`src/rtl/calc_pkg.sv`:
```
// Shared definitions for the calculator entry path: scancodes, key classes,
// FSM state encoding and ALU opcode encoding.
package calc_pkg;

   localparam int unsigned SC_W = 9;

   localparam logic [SC_W-1:0] SC_0     = 9'h070;
   localparam logic [SC_W-1:0] SC_1     = 9'h069;
   localparam logic [SC_W-1:0] SC_2     = 9'h072;
   localparam logic [SC_W-1:0] SC_3     = 9'h07A;
   localparam logic [SC_W-1:0] SC_4     = 9'h06B;
   localparam logic [SC_W-1:0] SC_5     = 9'h073;
   localparam logic [SC_W-1:0] SC_6     = 9'h074;
   localparam logic [SC_W-1:0] SC_7     = 9'h06C;
   localparam logic [SC_W-1:0] SC_8     = 9'h075;
   localparam logic [SC_W-1:0] SC_9     = 9'h07D;
   localparam logic [SC_W-1:0] SC_ADD   = 9'h079;
   localparam logic [SC_W-1:0] SC_SUB   = 9'h07B;
   localparam logic [SC_W-1:0] SC_MUL   = 9'h07C;
   localparam logic [SC_W-1:0] SC_ENTER = 9'h05A;
   localparam logic [SC_W-1:0] SC_BKSP  = 9'h066;
   localparam logic [SC_W-1:0] SC_ESC   = 9'h076;

   typedef enum logic [2:0] {
      KEY_OTHER = 3'd0,
      KEY_DIGIT = 3'd1,
      KEY_OP    = 3'd2,
      KEY_ENTER = 3'd3,
      KEY_BKSP  = 3'd4,
      KEY_ESC   = 3'd5
   } key_class_t;

   typedef enum logic [1:0] {
      ST_FIRST  = 2'd0,
      ST_OPER   = 2'd1,
      ST_SECOND = 2'd2,
      ST_RESULT = 2'd3
   } state_t;

   typedef enum logic [1:0] {
      OPC_ADD = 2'd0,
      OPC_SUB = 2'd1,
      OPC_MUL = 2'd2
   } opcode_t;

endpackage

```
`src/rtl/calc_key_decode.sv`:
```
// Combinational scancode classifier: key class, digit value and operator.
module calc_key_decode
   import calc_pkg::*;
(
   input  logic [SC_W-1:0] scancode_i,
   output key_class_t      class_o,
   output logic [3:0]      digit_o,
   output opcode_t         op_o
);

   always_comb begin
      class_o = KEY_OTHER;
      digit_o = 4'd0;
      op_o    = OPC_ADD;
      case (scancode_i)
         SC_0:     begin class_o = KEY_DIGIT; digit_o = 4'd0; end
         SC_1:     begin class_o = KEY_DIGIT; digit_o = 4'd1; end
         SC_2:     begin class_o = KEY_DIGIT; digit_o = 4'd2; end
         SC_3:     begin class_o = KEY_DIGIT; digit_o = 4'd3; end
         SC_4:     begin class_o = KEY_DIGIT; digit_o = 4'd4; end
         SC_5:     begin class_o = KEY_DIGIT; digit_o = 4'd5; end
         SC_6:     begin class_o = KEY_DIGIT; digit_o = 4'd6; end
         SC_7:     begin class_o = KEY_DIGIT; digit_o = 4'd7; end
         SC_8:     begin class_o = KEY_DIGIT; digit_o = 4'd8; end
         SC_9:     begin class_o = KEY_DIGIT; digit_o = 4'd9; end
         SC_ADD:   begin class_o = KEY_OP;    op_o = OPC_ADD; end
         SC_SUB:   begin class_o = KEY_OP;    op_o = OPC_SUB; end
         SC_MUL:   begin class_o = KEY_OP;    op_o = OPC_MUL; end
         SC_ENTER: class_o = KEY_ENTER;
         SC_BKSP:  class_o = KEY_BKSP;
         SC_ESC:   class_o = KEY_ESC;
         default:  ;
      endcase
   end

endmodule

```
`src/rtl/calc_entry_fsm.sv`:
```
// Keyboard entry FSM for a two-operand calculator: builds decimal operands,
// latches the operator, triggers the ALU and supports result chaining.
module calc_entry_fsm
   import calc_pkg::*;
#(
   parameter int unsigned MAX_DIGITS = 4,
   parameter int unsigned OPW        = 14
) (
   input  logic                              clk,
   input  logic                              rst,
   input  logic [8:0]                        last_change,
   input  logic                              key_down_onepulse,
   input  logic [OPW-1:0]                    result,
   output logic [OPW-1:0]                    op_a,
   output logic [OPW-1:0]                    op_b,
   output logic [1:0]                        opcode,
   output logic [1:0]                        state,
   output logic [$clog2(MAX_DIGITS+1)-1:0]   digit_cnt,
   output logic                              start_calc,
   output logic                              clear_pulse
);

   localparam int unsigned CW = $clog2(MAX_DIGITS + 1);

   key_class_t     key_class;
   logic [3:0]     key_digit;
   opcode_t        key_op;

   state_t         state_q, state_d;
   logic [OPW-1:0] op_a_q, op_a_d, op_b_q, op_b_d;
   opcode_t        opcode_q, opcode_d;
   logic [CW-1:0]  cnt_q, cnt_d, a_cnt_q, a_cnt_d;
   logic           start_q, start_d, clear_q, clear_d;

   calc_key_decode u_decode (
      .scancode_i (last_change),
      .class_o    (key_class),
      .digit_o    (key_digit),
      .op_o       (key_op)
   );

   // Decimal digit count of a chained result, saturated at MAX_DIGITS so that
   // further digit entry on it is refused while backspace still trims it.
   function automatic logic [CW-1:0] dec_digits(input logic [OPW-1:0] v);
      int unsigned n;
      int unsigned thr;
      n   = 1;
      thr = 10;
      for (int unsigned k = 1; k < MAX_DIGITS; k++) begin
         if (32'(v) >= thr) n = k + 1;
         thr = thr * 10;
      end
      return CW'(n);
   endfunction

   always_ff @(posedge clk or posedge rst) begin
      if (rst) begin
         state_q  <= ST_FIRST;
         op_a_q   <= '0;
         op_b_q   <= '0;
         opcode_q <= OPC_ADD;
         cnt_q    <= '0;
         a_cnt_q  <= '0;
         start_q  <= 1'b0;
         clear_q  <= 1'b0;
      end else begin
         state_q  <= state_d;
         op_a_q   <= op_a_d;
         op_b_q   <= op_b_d;
         opcode_q <= opcode_d;
         cnt_q    <= cnt_d;
         a_cnt_q  <= a_cnt_d;
         start_q  <= start_d;
         clear_q  <= clear_d;
      end
   end

   always_comb begin
      state_d  = state_q;
      op_a_d   = op_a_q;
      op_b_d   = op_b_q;
      opcode_d = opcode_q;
      cnt_d    = cnt_q;
      a_cnt_d  = a_cnt_q;
      start_d  = 1'b0;
      clear_d  = 1'b0;
      if (key_down_onepulse) begin
         if (key_class == KEY_ESC) begin
            state_d  = ST_FIRST;
            op_a_d   = '0;
            op_b_d   = '0;
            opcode_d = OPC_ADD;
            cnt_d    = '0;
            a_cnt_d  = '0;
            clear_d  = 1'b1;
         end else begin
            case (state_q)
               ST_FIRST: begin
                  case (key_class)
                     KEY_DIGIT: if (cnt_q < CW'(MAX_DIGITS)) begin
                        op_a_d = OPW'(op_a_q * OPW'(10) + OPW'(key_digit));
                        cnt_d  = cnt_q + CW'(1);
                     end
                     KEY_BKSP: if (cnt_q != '0) begin
                        op_a_d = op_a_q / OPW'(10);
                        cnt_d  = cnt_q - CW'(1);
                     end
                     KEY_OP: if (cnt_q != '0) begin
                        opcode_d = key_op;
                        a_cnt_d  = cnt_q;
                        cnt_d    = '0;
                        state_d  = ST_OPER;
                     end
                     default: ;
                  endcase
               end
               ST_OPER: begin
                  case (key_class)
                     KEY_OP: opcode_d = key_op;
                     KEY_DIGIT: begin
                        op_b_d  = OPW'(key_digit);
                        cnt_d   = CW'(1);
                        state_d = ST_SECOND;
                     end
                     KEY_BKSP: begin
                        cnt_d   = a_cnt_q;
                        state_d = ST_FIRST;
                     end
                     default: ;
                  endcase
               end
               ST_SECOND: begin
                  case (key_class)
                     KEY_DIGIT: if (cnt_q < CW'(MAX_DIGITS)) begin
                        op_b_d = OPW'(op_b_q * OPW'(10) + OPW'(key_digit));
                        cnt_d  = cnt_q + CW'(1);
                     end
                     KEY_BKSP: begin
                        if (cnt_q != '0) begin
                           op_b_d = op_b_q / OPW'(10);
                           cnt_d  = cnt_q - CW'(1);
                        end else begin
                           state_d = ST_OPER;
                        end
                     end
                     KEY_ENTER: if (cnt_q != '0) begin
                        start_d = 1'b1;
                        state_d = ST_RESULT;
                     end
                     default: ;
                  endcase
               end
               ST_RESULT: begin
                  case (key_class)
                     KEY_DIGIT: begin
                        op_a_d   = OPW'(key_digit);
                        op_b_d   = '0;
                        opcode_d = OPC_ADD;
                        cnt_d    = CW'(1);
                        clear_d  = 1'b1;
                        state_d  = ST_FIRST;
                     end
                     KEY_OP: begin
                        op_a_d   = result;
                        op_b_d   = '0;
                        opcode_d = key_op;
                        a_cnt_d  = dec_digits(result);
                        cnt_d    = '0;
                        state_d  = ST_OPER;
                     end
                     default: ;
                  endcase
               end
               default: ;
            endcase
         end
      end
   end

   assign op_a        = op_a_q;
   assign op_b        = op_b_q;
   assign opcode      = opcode_q;
   assign state       = state_q;
   assign digit_cnt   = cnt_q;
   assign start_calc  = start_q;
   assign clear_pulse = clear_q;

endmodule

```
`config.mk`:
```
export PLATFORM = ihp-sg13g2
export DESIGN_NAME = calc_entry_fsm
export DESIGN_NICKNAME = d
export VERILOG_FILES = /design/src/rtl/calc_pkg.sv /design/src/rtl/calc_key_decode.sv /design/src/rtl/calc_entry_fsm.sv
export SDC_FILE = /design/constraint.sdc
export NUM_CORES = 1
export LEC_CHECK = 0
export BUFFER_PORTS_ARGS = -buffer_cell sg13g2_buf_2
export CORE_MARGIN = 30
export CORE_UTILIZATION = 60
export DETAILED_ROUTE_END_ITERATION = 8
export PLACE_DENSITY = 0.84
export SLEW_MARGIN = 20
export SYNTH_ARGS = -nofsm -noshare
export SYNTH_HDL_FRONTEND = slang
export SYNTH_SLANG_ARGS = --single-unit
```
`constraint.sdc`:
```
create_clock -name clk -period 3.2 [get_ports clk]
set_clock_uncertainty 0.05 [all_clocks]
set_input_delay 0.96 -clock clk [delete_from_list [all_inputs] [get_ports clk]]
set_output_delay 0.96 -clock clk [all_outputs]
set_load 0.01 [all_outputs]
```
# Yosys cells after proc, flatten, opt, wreduce, memory -nomap -nowiden
# Cells that the tools add are included.
# totals
regBits	40
in_bits	26
elab_cells	134
# op_classes
addsub	4
multipliers	2
div	2
n_lt_le_gt_ge	4
eq_ne	43
n_mux	57
reduce_logical	14
# op_table
cell	n
== test 9 x 7 -> 1 bit (second input constant)	16
2-to-1 mux 14 bit	8
case mux 14 bit (2 select lines)	4
!= test 4 bit (second input constant)	11
case mux 14 bit (3 select lines)	1
case mux 4 bit (9 select lines)	1
2-to-1 mux 3 bit	10
adder 14 x 4 -> 14 bit	2
divider 14 x 4 -> 14 bit (second input constant)	2
multiplier 14 x 3 -> 13 bit (second input constant)	2
case mux 3 bit (2 select lines)	4
2-to-1 mux 2 bit	10
case mux 2 bit (2 select lines)	5
AND reduction 6 bit	3
!= test 3 bit (second input constant)	5
case mux 3 bit (5 select lines)	1
greater-or-equal comparator 14 x 10 -> 1 bit (second input constant)	1
greater-or-equal comparator 14 x 4 -> 1 bit (second input constant)	1
greater-or-equal comparator 14 x 7 -> 1 bit (second input constant)	1
case mux 3 bit (4 select lines)	1
OR reduction 10 bit	1
2-to-1 mux 1 bit	9
case mux 3 bit (3 select lines)	1
case mux 2 bit (4 select lines)	1
other kinds (20)	25

# Depth between registers and ports, before layout
# Gate-level depths: netlist (run 1).
# depth
word_depth	8
ltp_mapped	18
ltp_nobuf	12

# By module
# From an unflattened synthesis (run 1), not the netlist that was laid out.
# unflattened
hier_cells	1261
area_unflattened_um2	13835.0
# modules_own_cells
module	n_inst	cells_per_inst	area_per_inst_um2	seq_area_each_um2
calc_entry_fsm	1	1208	13236.3	1959.6
calc_key_decode	1	53	598.7	0.0

# Worst setup path before layout (run 1)
# OpenSTA, ideal clock, no wires.
# synth_timing
path_type	input -> register
startpoint	input last_change[3]
endpoint	register op_a_q[13], in the netlist op_a[13]
setup_time_ps	129
t_arrival_ps	2545
setup_slack_ps	476
path_stages	14
path_buffers	2
cell_sequence	buf_2 > xor2_1 > and4_1 > buf_4 > a22oi_1 > nor4_2 > o21ai_1 > nor3_2 > nor2b_1 > nand3_1 > nand3b_1 > xnor2_1 > nand3_1 > a22oi_1
# synth_between
elab_chain_cells	7
elab_cells_between_ends	36
classes_between	add/sub: 1; eq/ne: 24; mux: 7; reduce/logical: 4
# synth_rtl
item	line_no	rtl
start, declared	calc_entry_fsm.sv:11	input logic [8:0] last_change,
== test 9 x 7 -> 1 bit	calc_key_decode.sv:15	case (scancode_i)
case mux 4 bit (9 select lines), or another cell as far along	calc_key_decode.sv:15	
adder 14 x 4 -> 14 bit / case mux 3 bit (5 select lines) (equally long branches)	calc_entry_fsm.sv:101, calc_key_decode.sv:15	
2-to-1 mux 14 bit, or another cell as far along	calc_entry_fsm.sv:100	KEY_DIGIT: if (cnt_q < CW'(MAX_DIGITS)) begin
case mux 14 bit (2 select lines), on equally long branches	calc_entry_fsm.sv:99, calc_entry_fsm.sv:154	
case mux 14 bit (2 select lines)	calc_entry_fsm.sv:97	case (state_q)
2-to-1 mux 14 bit	calc_entry_fsm.sv:88	if (key_class == KEY_ESC) begin
end signal, assigned	calc_entry_fsm.sv:68	op_a_q <= op_a_d;
end, declared	calc_entry_fsm.sv:30	logic [OPW-1:0] op_a_q, op_a_d, op_b_q, op_b_d;
# Parallel ways exist; a longest one is shown, timed or not. The select of a mux whose other input is x is not followed.
# A chain may end at the register's enable or synchronous reset.

# Worst setup path after layout (run 1)
# layout_timing
startpoint	input last_change[2]
endpoint	register op_b_q[13], in the netlist op_b[13]
# layout_between
elab_chain_cells	7
elab_cells_between_ends	37
classes_between	add/sub: 1; eq/ne: 25; mux: 6; reduce/logical: 5
# layout_rtl
item	line_no	rtl
== test 9 x 7 -> 1 bit	calc_key_decode.sv:15	
case mux 4 bit (9 select lines), or another cell as far along	calc_key_decode.sv:15	
adder 14 x 4 -> 14 bit / case mux 3 bit (5 select lines) (equally long branches)	calc_entry_fsm.sv:135, calc_key_decode.sv:15	
2-to-1 mux 14 bit, or another cell as far along	calc_entry_fsm.sv:134	KEY_DIGIT: if (cnt_q < CW'(MAX_DIGITS)) begin
case mux 14 bit (2 select lines) / OR reduction 2 bit (equally long branches)	-	
case mux 14 bit (3 select lines) / != test 3 bit (equally long branches)	-	
2-to-1 mux 14 bit / AND reduction 7 bit (equally long branches)	-	
end signal, assigned	calc_entry_fsm.sv:69	op_b_q <= op_b_d;
end, declared	calc_entry_fsm.sv:30	
# Parallel ways exist; a longest one is shown, timed or not. The select of a mux whose other input is x is not followed.

==> results by group, run 1 <==
Outcome
  • Status: completed

Global route
  • GRT overflow: 0
  • Number of global-route vias before repair: 7994
  • Metal3 Resource Use GR: about 13%
  • GRT Total Usage: 9.017%
  • First-pass GRT wire length: between 40 and 50 mm
  • GRT Metal4 Usage: 0.4150%
  • Initial antenna violation count: 0
  • Busiest grt layer: Metal2
  • Pin count of the biggest net entering global routing: 9
  • Metal2 usage: 24.25%

STA
  • Pin slew with the least headroom to its limit: 0.4129 ns
  • RSZ-0062 raised after global routing: false
  • Pins over their fanout limit: 0
  • Slew margin rel.: 83.53%
  • Final hold vios: 0
  • Final period util: 91.73%
  • Max Slew Vio Count: 0
  • Min cycle time layout: 2.935 ns
  • Final Setup Violations: 0
  • Fmax: around 0.34 GHz
  • Final TNS setup: 0 ns

Routing
  • Antenna viol nets, final: 0
  • DR WL/cell: 24.97 um
  • Routed WL: 30.74 mm
  • # DRC: 0
  • DR pass1 iterations: 5
  • Via density: around 7.1
  • Via count: 8705
  • DRT iter0 DRCs: between 800 and 900

Synthesis
  • Syn_nets: 1182
  • Dominant synthesized flop cell: dfrbpq_1
  • Ranking of synthesized cells by area: dfrbpq_1 (15%), o21ai_1 (9.8%), a21oi_1 (5.8%), nand2_1 (5.7%), nor2_1 (5.6%)
  • Avg Cell Area, Syn: 11.49 um2
  • Synthesized area: 13290 um2
  • Seq/Total Area, Yosys: 14.75%
  • Top-area cell type share of the netlist area: 14.75%
  • Ys Warns: 1
  • Cells after synthesis: 1156
  • Yosys top cell by area: dfrbpq_1
  • Yosys reg bits: 40
  • Netlist cell types: roughly 40

Setup path
  • CP max stage cell: nand3_1
  • CP arrival: around 3 ns
  • Crit-path most repeated cell: o21ai_1
  • Crit path cell chain: buf_2 -> buf_2 -> nand3b_1 -> o21ai_1 -> nand3_1 -> a22oi_1 -> a22oi_1 -> nor3_2 -> nand3_1 -> nor3_2 -> nand2_2 -> o21ai_1 -> xnor2_1 -> o21ai_1
  • Slowest stage delay, CP: 0.22 ns
  • CP endpoint kind: flip-flop
  • Startpoint types: input pin
  • Top delay family on crit path: simple AND/OR/NAND/NOR gates
  • CP Max Fanout: 8
  • Required time of the critical path: 3.19 ns
  • Critical path class: input pin to flip-flop
  • Buf/Inv on CP: 2

Layout
  • Layout Nets: 1259
  • Commonest non-fill, non-tap cell in the layout: o21ai_1
  • Layout Utilization: between 60% and 70%
  • Layout cell share with drive strength beyond 1: 9.098%
  • N_diodes: 0
  • Area growth from synthesis to layout: 1.912%
  • Commonest cells after routing, fill and taps aside: o21ai_1 (144), buf_1 (127), nand2_1 (104), nor2_1 (102), a21oi_1 (85)

Floorplanning
  • Starting Density: approximately three fifths
  • Tap Count: 0
  • Top Ports: 63
  • Core footprint: around 22000 um2
  • Chip width: between 200 and 250 um
  • Cell row count: 39
  • Die ar.: 43600 um2
  • Die Y: 208.8 um

Clocking
  • CTS buffer count: 9
  • Setup Buffers After CTS: 0
  • Clock buffer depth: 2
  • CTS H-tree depth: 3
  • CTS tree: done
  • Hold_buf cts: 0
  • Clk sink count: 40
  • Clk Latency, worst-skew pair: 0.18 ns
  • Post-CTS sizing: 0
  • Reg clk slew, reported paths: 0.03 ns
  • Root Driver: buf_8

Pwr
  • Worst ir drop on vdd: roughly 0.011 V
  • Pwr dens: 265.4 nW/um2
  • Leakage: around 570 nW

Place
  • HPWL Detailed: between 20 and 25 mm
  • Buffers on Ports: 62
  • Final Wtd Congestion: between 0.5 and 0.6

Hold path
  • Min-delay worst type: flip-flop to flip-flop

Run
  • Max Cap Viol: 0
[registers in the layout, indices dropped and copies added (netlist names)]
register	cells
state	2
op_b	14
start_calc	1
opcode	2
a_cnt_q	3
digit_cnt	3
op_a	14
clear_pulse	1
[worst reg2reg max path, stage by stage (launching register included)]
cell and delay (ns):
dfrbpq_1 0.25, buf_1 0.20, nor2b_2 0.18, mux2_1 0.12
a221oi_1 0.08, o21ai_1 0.36, buf_1 0.20, and2_1 0.18
a22oi_1 0.11, mux4_1 0.27, nand2_1 0.07, buf_1 0.18
nor3_1 0.07, nor4_1 0.18, o21ai_1 0.09, a21o_1 0.12
[synthesized netlist by cell type, drive strengths merged, types with 35 or more instances]
| library cell | number |
|---|---|
| inv | 35 |
| xnor2 | 50 |
| a21oi | 88 |
| a22oi | 42 |
| dfrbpq | 40 |
| buf | 127 |
| nor3 | 65 |
| o21ai | 144 |
| nand2 | 109 |
| a21o | 37 |
| a221oi | 41 |
| nand3 | 46 |
| nor2 | 103 |
[area by class of cell]
class,instances,area [um2]
multi-input combinational,954,9656
fill,1293,8324
sequential,40,1960
timing repair buffer,193,1520
clock buffer,9,212.3
inverter,35,192.3
[per-stage QoR]
step	worst slack, ns	instance area (um2)	hold slack [ns]	std cells	power (mW)
floorplan	0.4761	13290	0.2413	1156	2.871
global placement	0.2265	13330	0.2404	1222	3.168
detailed placement	0.1427	13330	0.2544	1222	3.227
CTS	0.3265	13540	0.2616	1231	3.573
global route	0.1171	13540	0.2669	1231	3.879
finish	0.2647	13540	0.2579	1231	3.593
[logic make-up (layout without fill, tap and decap cells)]
family,count (synthesis),count (layout),synth area share [%]
DFF,40,40,14.75
and+or+nand+nor,519,519,35.65
xor gates and xnor gates,69,69,7.539
buffers and inverters,162,237,12.58
muxes,14,14,2.076
AOI/OAI and AO/OA,352,352,27.41
[worst paths after layout]
check,startpoint,to,slack (ns),cells past startpoint
setup reg to reg,op_a[9]$_DFFE_PP0P_,op_a[2]$_DFFE_PP0P_,0.36,15
max in group asynchronous,rst,digit_cnt[0]$_DFFE_PP0P_,1.47,4
hold reg to reg,opcode[1]$_DFFE_PP0P_,opcode[1]$_DFFE_PP0P_,0.26,1
hold / removal,opcode[1]$_DFFE_PP0P_,opcode[1]$_DFFE_PP0P_,0.26,1
setup / recovery,last_change[2],op_b[13]$_DFFE_PP0P_,0.26,14
min in group asynchronous,rst,op_b[12]$_DFFE_PP0P_,1.04,2
[power by group]
part | internal (mW) | switching, mW
registers | 0.821 | 0.0965
clock network | 0.206 | 0.129
logic | 0.905 | 1.43
[routing by layer]
metal	wire length (um)	part of all wire (%)	up-vias
Metal5	16	0.052	-
Metal4	2750	8.9	2
Metal3	12520	41	514
Metal2	15460	50	3928
Metal1	-	-	4261
No activity file was read; power rests on OpenSTA's default activity.
==> run 2: changes to the inputs <==
- ABC_AREA: unset -> 1
- PLACE_DENSITY: 0.84 -> 0.86
==> run 2 against run 1 <==
  * The run now ends with setup timing unresolved
  * Setup slack lost 0.27 ns
  * Area after synthesis shrank 30%
  * Register-to-register slack lost 0.37 ns
  * Highest routed layer is now Metal4
==> results by group, run 2 <==
Synthesis
  • Yosys reg bits: 40 (unchanged)
  • Ys Warns: 1 (unchanged)
  • Simple-gate share of the synthesized area: 41.08% (was 35.65%)
  • Cells after synthesis: 864 (was 1156)
  • Netlist cell types: 34 (was 41)
  • Synthesized area: 9253 um2 (was 13290 um2)
  • Compound-cell area share of the yosys netlist: 16.05% (was 27.41%)
  • Syn_nets: 890 (was 1182)
  • Xor-xnor portion of the synthesized cell area: 10.04% (was 7.539%)
  • Yosys top cell by area: dfrbpq_1 (unchanged)
  • Dominant synthesized flop cell: dfrbpq_1 (unchanged)
  • Most numerous cell in the Yosys netlist: nand2_1 (was o21ai_1)
  • Top-area cell type share of the netlist area: 21.18% (was 14.75%)
  • Mux contribution to synthesized area: 0.3922% (was 2.076%)
  • Ranking of synthesized cells by area: dfrbpq_1 (21%), nand2_1 (14%), inv_1 (6.7%), nor2_1 (6.2%), nand3_1 (6.1%) (was dfrbpq_1 (15%), o21ai_1 (9.8%), a21oi_1 (5.8%), nand2_1 (5.7%), nor2_1 (5.6%))
  • Avg Cell Area, Syn: 10.71 um2 (was 11.49 um2)
  • Synth cell count leaders: nand2_1 (182), inv_1 (114), nor2_1 (79), nand3_1 (62), o21ai_1 (60) (was o21ai_1 (144), nand2_1 (104), nor2_1 (102), a21oi_1 (85), buf_1 (67))
  • Largest family of logic cells by synthesized area: simple AND/OR/NAND/NOR gates (unchanged)
  • Seq/Total Area, Yosys: 21.18% (was 14.75%)

Hold path
  • Hold Crit Endpoint: opcode[1]$_DFFE_PP0P_ (unchanged)
  • Min-delay worst type: flip-flop to flip-flop (unchanged)
  • Hold Path Stages: 2 (was 1)
  • Hold Startpoint: opcode[1]$_DFFE_PP0P_ (unchanged)

Global route
  • GRT Total Usage: 7.583% (was 9.017%)
  • GRT overflow: 0 (unchanged)
  • Initial antenna violation count: 0 (unchanged)
  • Pin count of the biggest net entering global routing: 9 (unchanged)
  • First-pass GRT wire length: 31.67 mm (was 49.46 mm)
  • Number of global-route vias before repair: 5562 (was 7994)

Clocking
  • Clk Latency, worst-skew pair: 0.23 ns (was 0.18 ns)
  • Hold_buf cts: 0 (unchanged)
  • CTS tree: done (unchanged)
  • Reg clk slew, reported paths: 0.04 ns (was 0.03 ns)
  • Clock buffer depth: 2 (unchanged)
  • Root Driver: buf_4 (was buf_8)
  • CTS buffer count: 9 (unchanged)
  • Clk sink count: 40 (unchanged)
  • CTS H-tree depth: 3 (unchanged)

Setup path
  • CP max stage cell: dfrbpq_2 (was nand3_1)
  • CP endpoint kind: flip-flop (unchanged)
  • Critical path class: flip-flop to flip-flop (was input pin to flip-flop)
  • Top delay family on crit path: simple AND/OR/NAND/NOR gates (unchanged)
  • Required time of the critical path: 3.26 ns (was 3.19 ns)
  • Crit-path most repeated cell: nand2_2 (was o21ai_1)
  • CP Max Fanout: 7 (was 8)
  • Reg2reg end: op_b[0]$_DFFE_PP0P_ (was op_a[2]$_DFFE_PP0P_)
  • Slowest stage delay, CP: 0.26 ns (was 0.22 ns)
  • Register-to-Register Path Depth: 35 (was 15)
  • Startpoint types: flip-flop (was input pin)
  • Buf/Inv on CP: 8 (was 2)
  • CP arrival: 3.27 ns (was 2.92 ns)
  • Reg2Reg Setup Slack: -0.005 ns (was 0.36 ns)
  • Reg2reg start: op_b[11]$_DFFE_PP0P_ (was op_a[9]$_DFFE_PP0P_)

Layout
  • Fin area: 10690 um2 (was 13540 um2)
  • N_diodes: 0 (unchanged)
  • Layout cell share with drive strength beyond 1: 20.39% (was 9.098%)
  • Layout Nets: 1043 (was 1259)
  • Fillers: 830 (was 1293)
  • Commonest non-fill, non-tap cell in the layout: nand2_1 (was o21ai_1)
  • Layout Utilization: 71.38% (was 61.93%)
  • Commonest cells after routing, fill and taps aside: nand2_1 (153), inv_1 (105), buf_1 (100), nand2_2 (73), buf_2 (72) (was o21ai_1 (144), buf_1 (127), nand2_1 (104), nor2_1 (102), a21oi_1 (85))
  • Area growth from synthesis to layout: 15.55% (was 1.912%)

Floorplanning
  • Chip width: 184.2 um (was 208.8 um)
  • Die Y: 184.2 um (was 208.8 um)
  • Starting Density: 61.77% (was 60.77%)
  • Top Ports: 63 (unchanged)
  • Die ar.: 33920 um2 (was 43600 um2)
  • Tap Count: 0 (unchanged)
  • Core footprint: 14980 um2 (was 21870 um2)
  • Cell row count: 32 (was 39)

Routing
  • Via density: 5.922 (was 7.071)
  • # DRC: 0 (unchanged)
  • DR pass1 iterations: 4 (was 5)
  • Routed WL: 20.97 mm (was 30.74 mm)
  • DR WL/cell: 20.66 um (was 24.97 um)
  • Antenna viol nets, final: 0 (unchanged)
  • DRT iter0 DRCs: 315 (was 805)
  • Via count: 6011 (was 8705)

STA
  • Crit path setup slack, layout: -0.005046 ns (was 0.2647 ns)
  • Fmax: 0.3120 GHz (was 0.3407 GHz)
  • Final hold vios: 0 (unchanged)
  • Min cycle time layout: 3.205 ns (was 2.935 ns)
  • Max Slew Vio Count: 0 (unchanged)
  • Pins over their fanout limit: 0 (unchanged)
  • Final TNS setup: -0.005046 ns (was 0 ns)
  • Slew margin rel.: 84.85% (was 83.53%)
  • Final period util: 100.2% (was 91.73%)
  • Pin slew with the least headroom to its limit: 0.3798 ns (was 0.4129 ns)
  • RSZ-0062 raised after global routing: true (was false)
  • Final Setup Violations: 1 (was 0)
  • Final Hold Slack: 0.2462 ns (was 0.2579 ns)

Place
  • Buffers on Ports: 62 (unchanged)
  • Placed cell area: 9977 um2 (was 13330 um2)
  • Final Wtd Congestion: 0.5149 (was 0.5343)
  • HPWL Detailed: 16.11 mm (was 24.97 mm)

Run
  • Max Cap Viol: 0 (unchanged)

Outcome
  • Status: finished with violations (was completed)
  • Failing checks: setup timing
## run 2: cell types whose count changed after synthesis, sizes merged, moves of 30 or more
cell   previous run  this run
buf             127        33
o21ai           144        60
inv              35       125
nand2           109       226
a21oi            88        43
nor3             65        21
a21o             37         7
## run 2: kinds of logic (layout without fill, tap and decap cells)
| kind of cell | count (synthesis) | count (layout) |
|---|---|---|
| buffers and inverters | 158 | 309 |
| AOI/OAI and AO/OA | 145 | 145 |
| and+or+nand+nor | 455 | 455 |
| muxes | 2 | 2 |
| DFF | 40 | 40 |
| xor gates and xnor gates | 64 | 64 |
## run 2: worst register-to-register path: cells and delay by family, from the launching register on
kind	cells	stage delay, ns
AOI/OAI and AO/OA	4	0.40
xor gates and xnor gates	1	0.17
and+or+nand+nor	22	1.60
DFF	1	0.26
buffers and inverters	8	0.63
## run 2: worst max path at each step
stage	from	endpoint	slack, ns	cells after the start
floorplan	last_change[7]	op_a[13]$_DFFE_PP0P_	0.004	34
global placement	last_change[7]	op_a[13]$_DFFE_PP0P_	0.01	34
detailed placement	last_change[7]	op_a[13]$_DFFE_PP0P_	-0.11	34
CTS	op_b[11]$_DFFE_PP0P_	op_b[0]$_DFFE_PP0P_	0.002	36
global route	op_b[13]$_DFFE_PP0P_	op_b[0]$_DFFE_PP0P_	-0.29	33
finish	op_b[11]$_DFFE_PP0P_	op_b[0]$_DFFE_PP0P_	-0.005	35
## run 2: what timing repair did
action,4_1_cts,5_1_grt
endpoints found under the setup margin,1,12
setup buffers,1,51
pin swaps,0,48
gates resized for setup,0,60
## run 2: layout make-up
| type | count | area [um2] | area share, % |
|---|---|---|---|
| Sequential cell | 40 | 1965 | 18.38 |
| Clock buffer | 9 | 130.6 | 1.222 |
| Timing Repair Buffer | 175 | 1422 | 13.30 |
| Multi-Input combinational cell | 666 | 6439 | 60.22 |
| Inverter | 125 | 734.8 | 6.873 |
## run 2: metal layers
metal | vias to the layer above | share of wire [%] | global-route usage, % | routed length [um]
Metal3 | 157 | 46 | 13.25 | 9642
Metal2 | 2745 | 51 | 17.50 | 10610
Metal4 | 0 | 3.4 | 0 | 713
Metal5 | - | 0 | 0 | 0
Metal1 | 3109 | - | - | -
## run 2: stage by stage
stage / worst slack [ns] / cells
floorplan: 0.003984 / 864
detailed placement: -0.1051 / 955
global route: -0.2929 / 1015
CTS: 0.001856 / 965
global placement: 0.01437 / 955
finish: -0.005046 / 1015
Power of run 2 is left out: the tool's default activity adds up to more than one toggle a clock period on the data nets, which glitch-free logic cannot reach.
==> run 3: changes to the inputs <==
- PLACE_DENSITY: 0.86 -> unset
- PLACE_DENSITY_LB_ADDON: unset -> 0.1
==> run 3 against run 2 <==
  * The flow still finishes with violations (setup timing)
  * Non-clock buffer count up 2
  * Die area unchanged
  * Sequential share of layout area down 0.090 points
  * Setup slack worse by 0.053 ns
  * Register-to-register slack got worse by 0.05 ns
  * Hold slack better by 0.012 ns
==> results by group, run 3 (synthesis results as in run 2) <==
Clocking
  • CTS buffer count: 9 (unchanged)
  • CTS tree: done (unchanged)
  • Root Driver: buf_4 (unchanged)
  • Hold_buf cts: 0 (unchanged)
  • Clk sink count: 40 (unchanged)
  • CTS H-tree depth: 3 (unchanged)
  • Reg clk slew, reported paths: 0.04 ns (about the same)
  • Clock buffer depth: 2 (unchanged)
  • Clk Latency, worst-skew pair: 0.23 ns (about the same)

STA
  • Pin slew with the least headroom to its limit: 0.3609 ns (was 0.3798 ns)
  • Fmax: 0.3069 GHz (was 0.3120 GHz)
  • Final Setup Violations: 2 (was 1)
  • Min cycle time layout: 3.258 ns (was 3.205 ns)
  • Pins over their fanout limit: 0 (unchanged)
  • RSZ-0062 raised after global routing: true (unchanged)
  • Final hold vios: 0 (unchanged)
  • Slew margin rel.: 85.61% (was 84.85%)
  • Max Slew Vio Count: 0 (unchanged)
  • Final period util: 101.8% (was 100.2%)
  • Crit path setup slack, layout: -0.05813 ns (was -0.005046 ns)
  • Final Hold Slack: 0.2586 ns (was 0.2462 ns)

Setup path
  • Required time of the critical path: 3.26 ns (about the same)
  • Register-to-Register Path Depth: 40 (was 35)
  • Reg2reg end: op_b[0]$_DFFE_PP0P_ (unchanged)
  • Crit-path most repeated cell: nand2_2 (unchanged)
  • Startpoint types: flip-flop (unchanged)
  • Critical Path End: op_b[0]$_DFFE_PP0P_ (unchanged)
  • CP Max Fanout: 7 (unchanged)
  • Slowest stage delay, CP: 0.25 ns (was 0.26 ns)
  • Reg2Reg Setup Slack: -0.06 ns (was -0.005 ns)
  • Reg2reg start: op_b[11]$_DFFE_PP0P_ (unchanged)
  • CP endpoint kind: flip-flop (unchanged)
  • CP arrival: 3.32 ns (was 3.27 ns)
  • CP max stage cell: dfrbpq_2 (unchanged)
  • Critical path class: flip-flop to flip-flop (unchanged)
  • Crit path launch: op_b[11]$_DFFE_PP0P_ (unchanged)

Layout
  • Layout Utilization: 71.73% (was 71.38%)
  • Layout cell share with drive strength beyond 1: 21.24% (was 20.39%)
  • N_diodes: 0 (unchanged)
  • Area growth from synthesis to layout: 16.12% (was 15.55%)
  • Layout Nets: 1045 (was 1043)
  • Fillers: 806 (was 830)
  • Commonest non-fill, non-tap cell in the layout: nand2_1 (unchanged)
  • Commonest cells after routing, fill and taps aside: nand2_1 (152), buf_1 (102), inv_1 (98), nand2_2 (74), buf_2 (71) (was nand2_1 (153), inv_1 (105), buf_1 (100), nand2_2 (73), buf_2 (72))

Place
  • Final Wtd Congestion: 0.5269 (was 0.5149)
  • HPWL Detailed: 17.29 mm (was 16.11 mm)
  • Buffers on Ports: 62 (unchanged)

Outcome
  • Failing checks: setup timing (unchanged)
  • Status: finished with violations (unchanged)

Run
  • Max Cap Viol: 0 (unchanged)

Routing
  • Via density: 6.114 (was 5.922)
  • DR pass1 iterations: 5 (was 4)
  • Antenna viol nets, final: 0 (unchanged)
  • Via count: 6218 (was 6011)
  • # DRC: 0 (unchanged)
  • Routed WL: 22.21 mm (was 20.97 mm)
  • DRT iter0 DRCs: 377 (was 315)
  • DR WL/cell: 21.83 um (was 20.66 um)

Global route
  • First-pass GRT wire length: 33.72 mm (was 31.67 mm)
  • Initial antenna violation count: 0 (unchanged)
  • GRT overflow: 0 (unchanged)
  • Pin count of the biggest net entering global routing: 9 (unchanged)
  • Number of global-route vias before repair: 5764 (was 5562)
  • GRT Total Usage: 8.193% (was 7.583%)

Floorplanning
  • Chip width: 184.2 um (unchanged)
  • Cell row count: 32 (unchanged)
  • Top Ports: 63 (unchanged)
  • Core footprint: 14980 um2 (unchanged)
  • Die Y: 184.2 um (unchanged)
  • Die ar.: 33920 um2 (unchanged)
  • Starting Density: 61.77% (unchanged)
  • Tap Count: 0 (unchanged)

Hold path
  • Hold Startpoint: opcode[1]$_DFFE_PP0P_ (unchanged)
  • Min-delay worst type: flip-flop to flip-flop (unchanged)
==> run 3: worst min-delay path by stage <==
stage,to,cells past startpoint
3_3_place_gp,opcode[1]$_DFFE_PP0P_,2
6_report,opcode[1]$_DFFE_PP0P_,2
3_5_place_dp,opcode[1]$_DFFE_PP0P_,2
2_1_floorplan,a_cnt_q[0]$_DFFE_PP0P_,2
4_1_cts,opcode[1]$_DFFE_PP0P_,2
5_1_grt,opcode[1]$_DFFE_PP0P_,2
==> run 3: cell type report <==
class	instances	area, um2	area share [%]
multi-input combinational	666	6447	60.00
inverter	125	751.2	6.991
clock buffer	9	130.6	1.216
timing repair buffer	177	1452	13.51
sequential	40	1965	18.29
==> run 3: critical path, delay by kind of cell (launching register included) <==
kind / cells / cell delay [ns]
simple gates: 34 / 2.21
buf+inv: 4 / 0.30
flops: 1 / 0.25
xor+xnor: 1 / 0.20
compound gates: 1 / 0.14
==> run 3: what timing repair did <==
action | 4_1_cts | 5_1_grt
pin swaps | 6 | 52
resized for setup | 4 | 67
setup buffers | 9 | 45
endpoints found under the setup margin | 4 | 12
==> run 3: stage by stage <==
stage	TNS, ns	cell area [um2]	setup WS, ns	instances
2_1_floorplan	0	9275	0.003984	864
3_3_place_gp	0	9972	0.01234	954
3_5_place_dp	-0.3955	9972	-0.1155	954
4_1_cts	0	10190	0.01434	972
5_1_grt	-1.353	10740	-0.3270	1017
6_report	-0.08092	10740	-0.05813	1017
==> run 3: layer usage <==
| layer | vias up | wire, um | GRT usage (%) |
|---|---|---|---|
| Metal4 | 6 | 1519 | 0.1567 |
| Metal1 | 3122 | - | - |
| Metal3 | 298 | 9941 | 13.82 |
| Metal5 | - | 35 | 0 |
| Metal2 | 2792 | 10710 | 19.38 |
Power of run 3 is left out for the same reason.
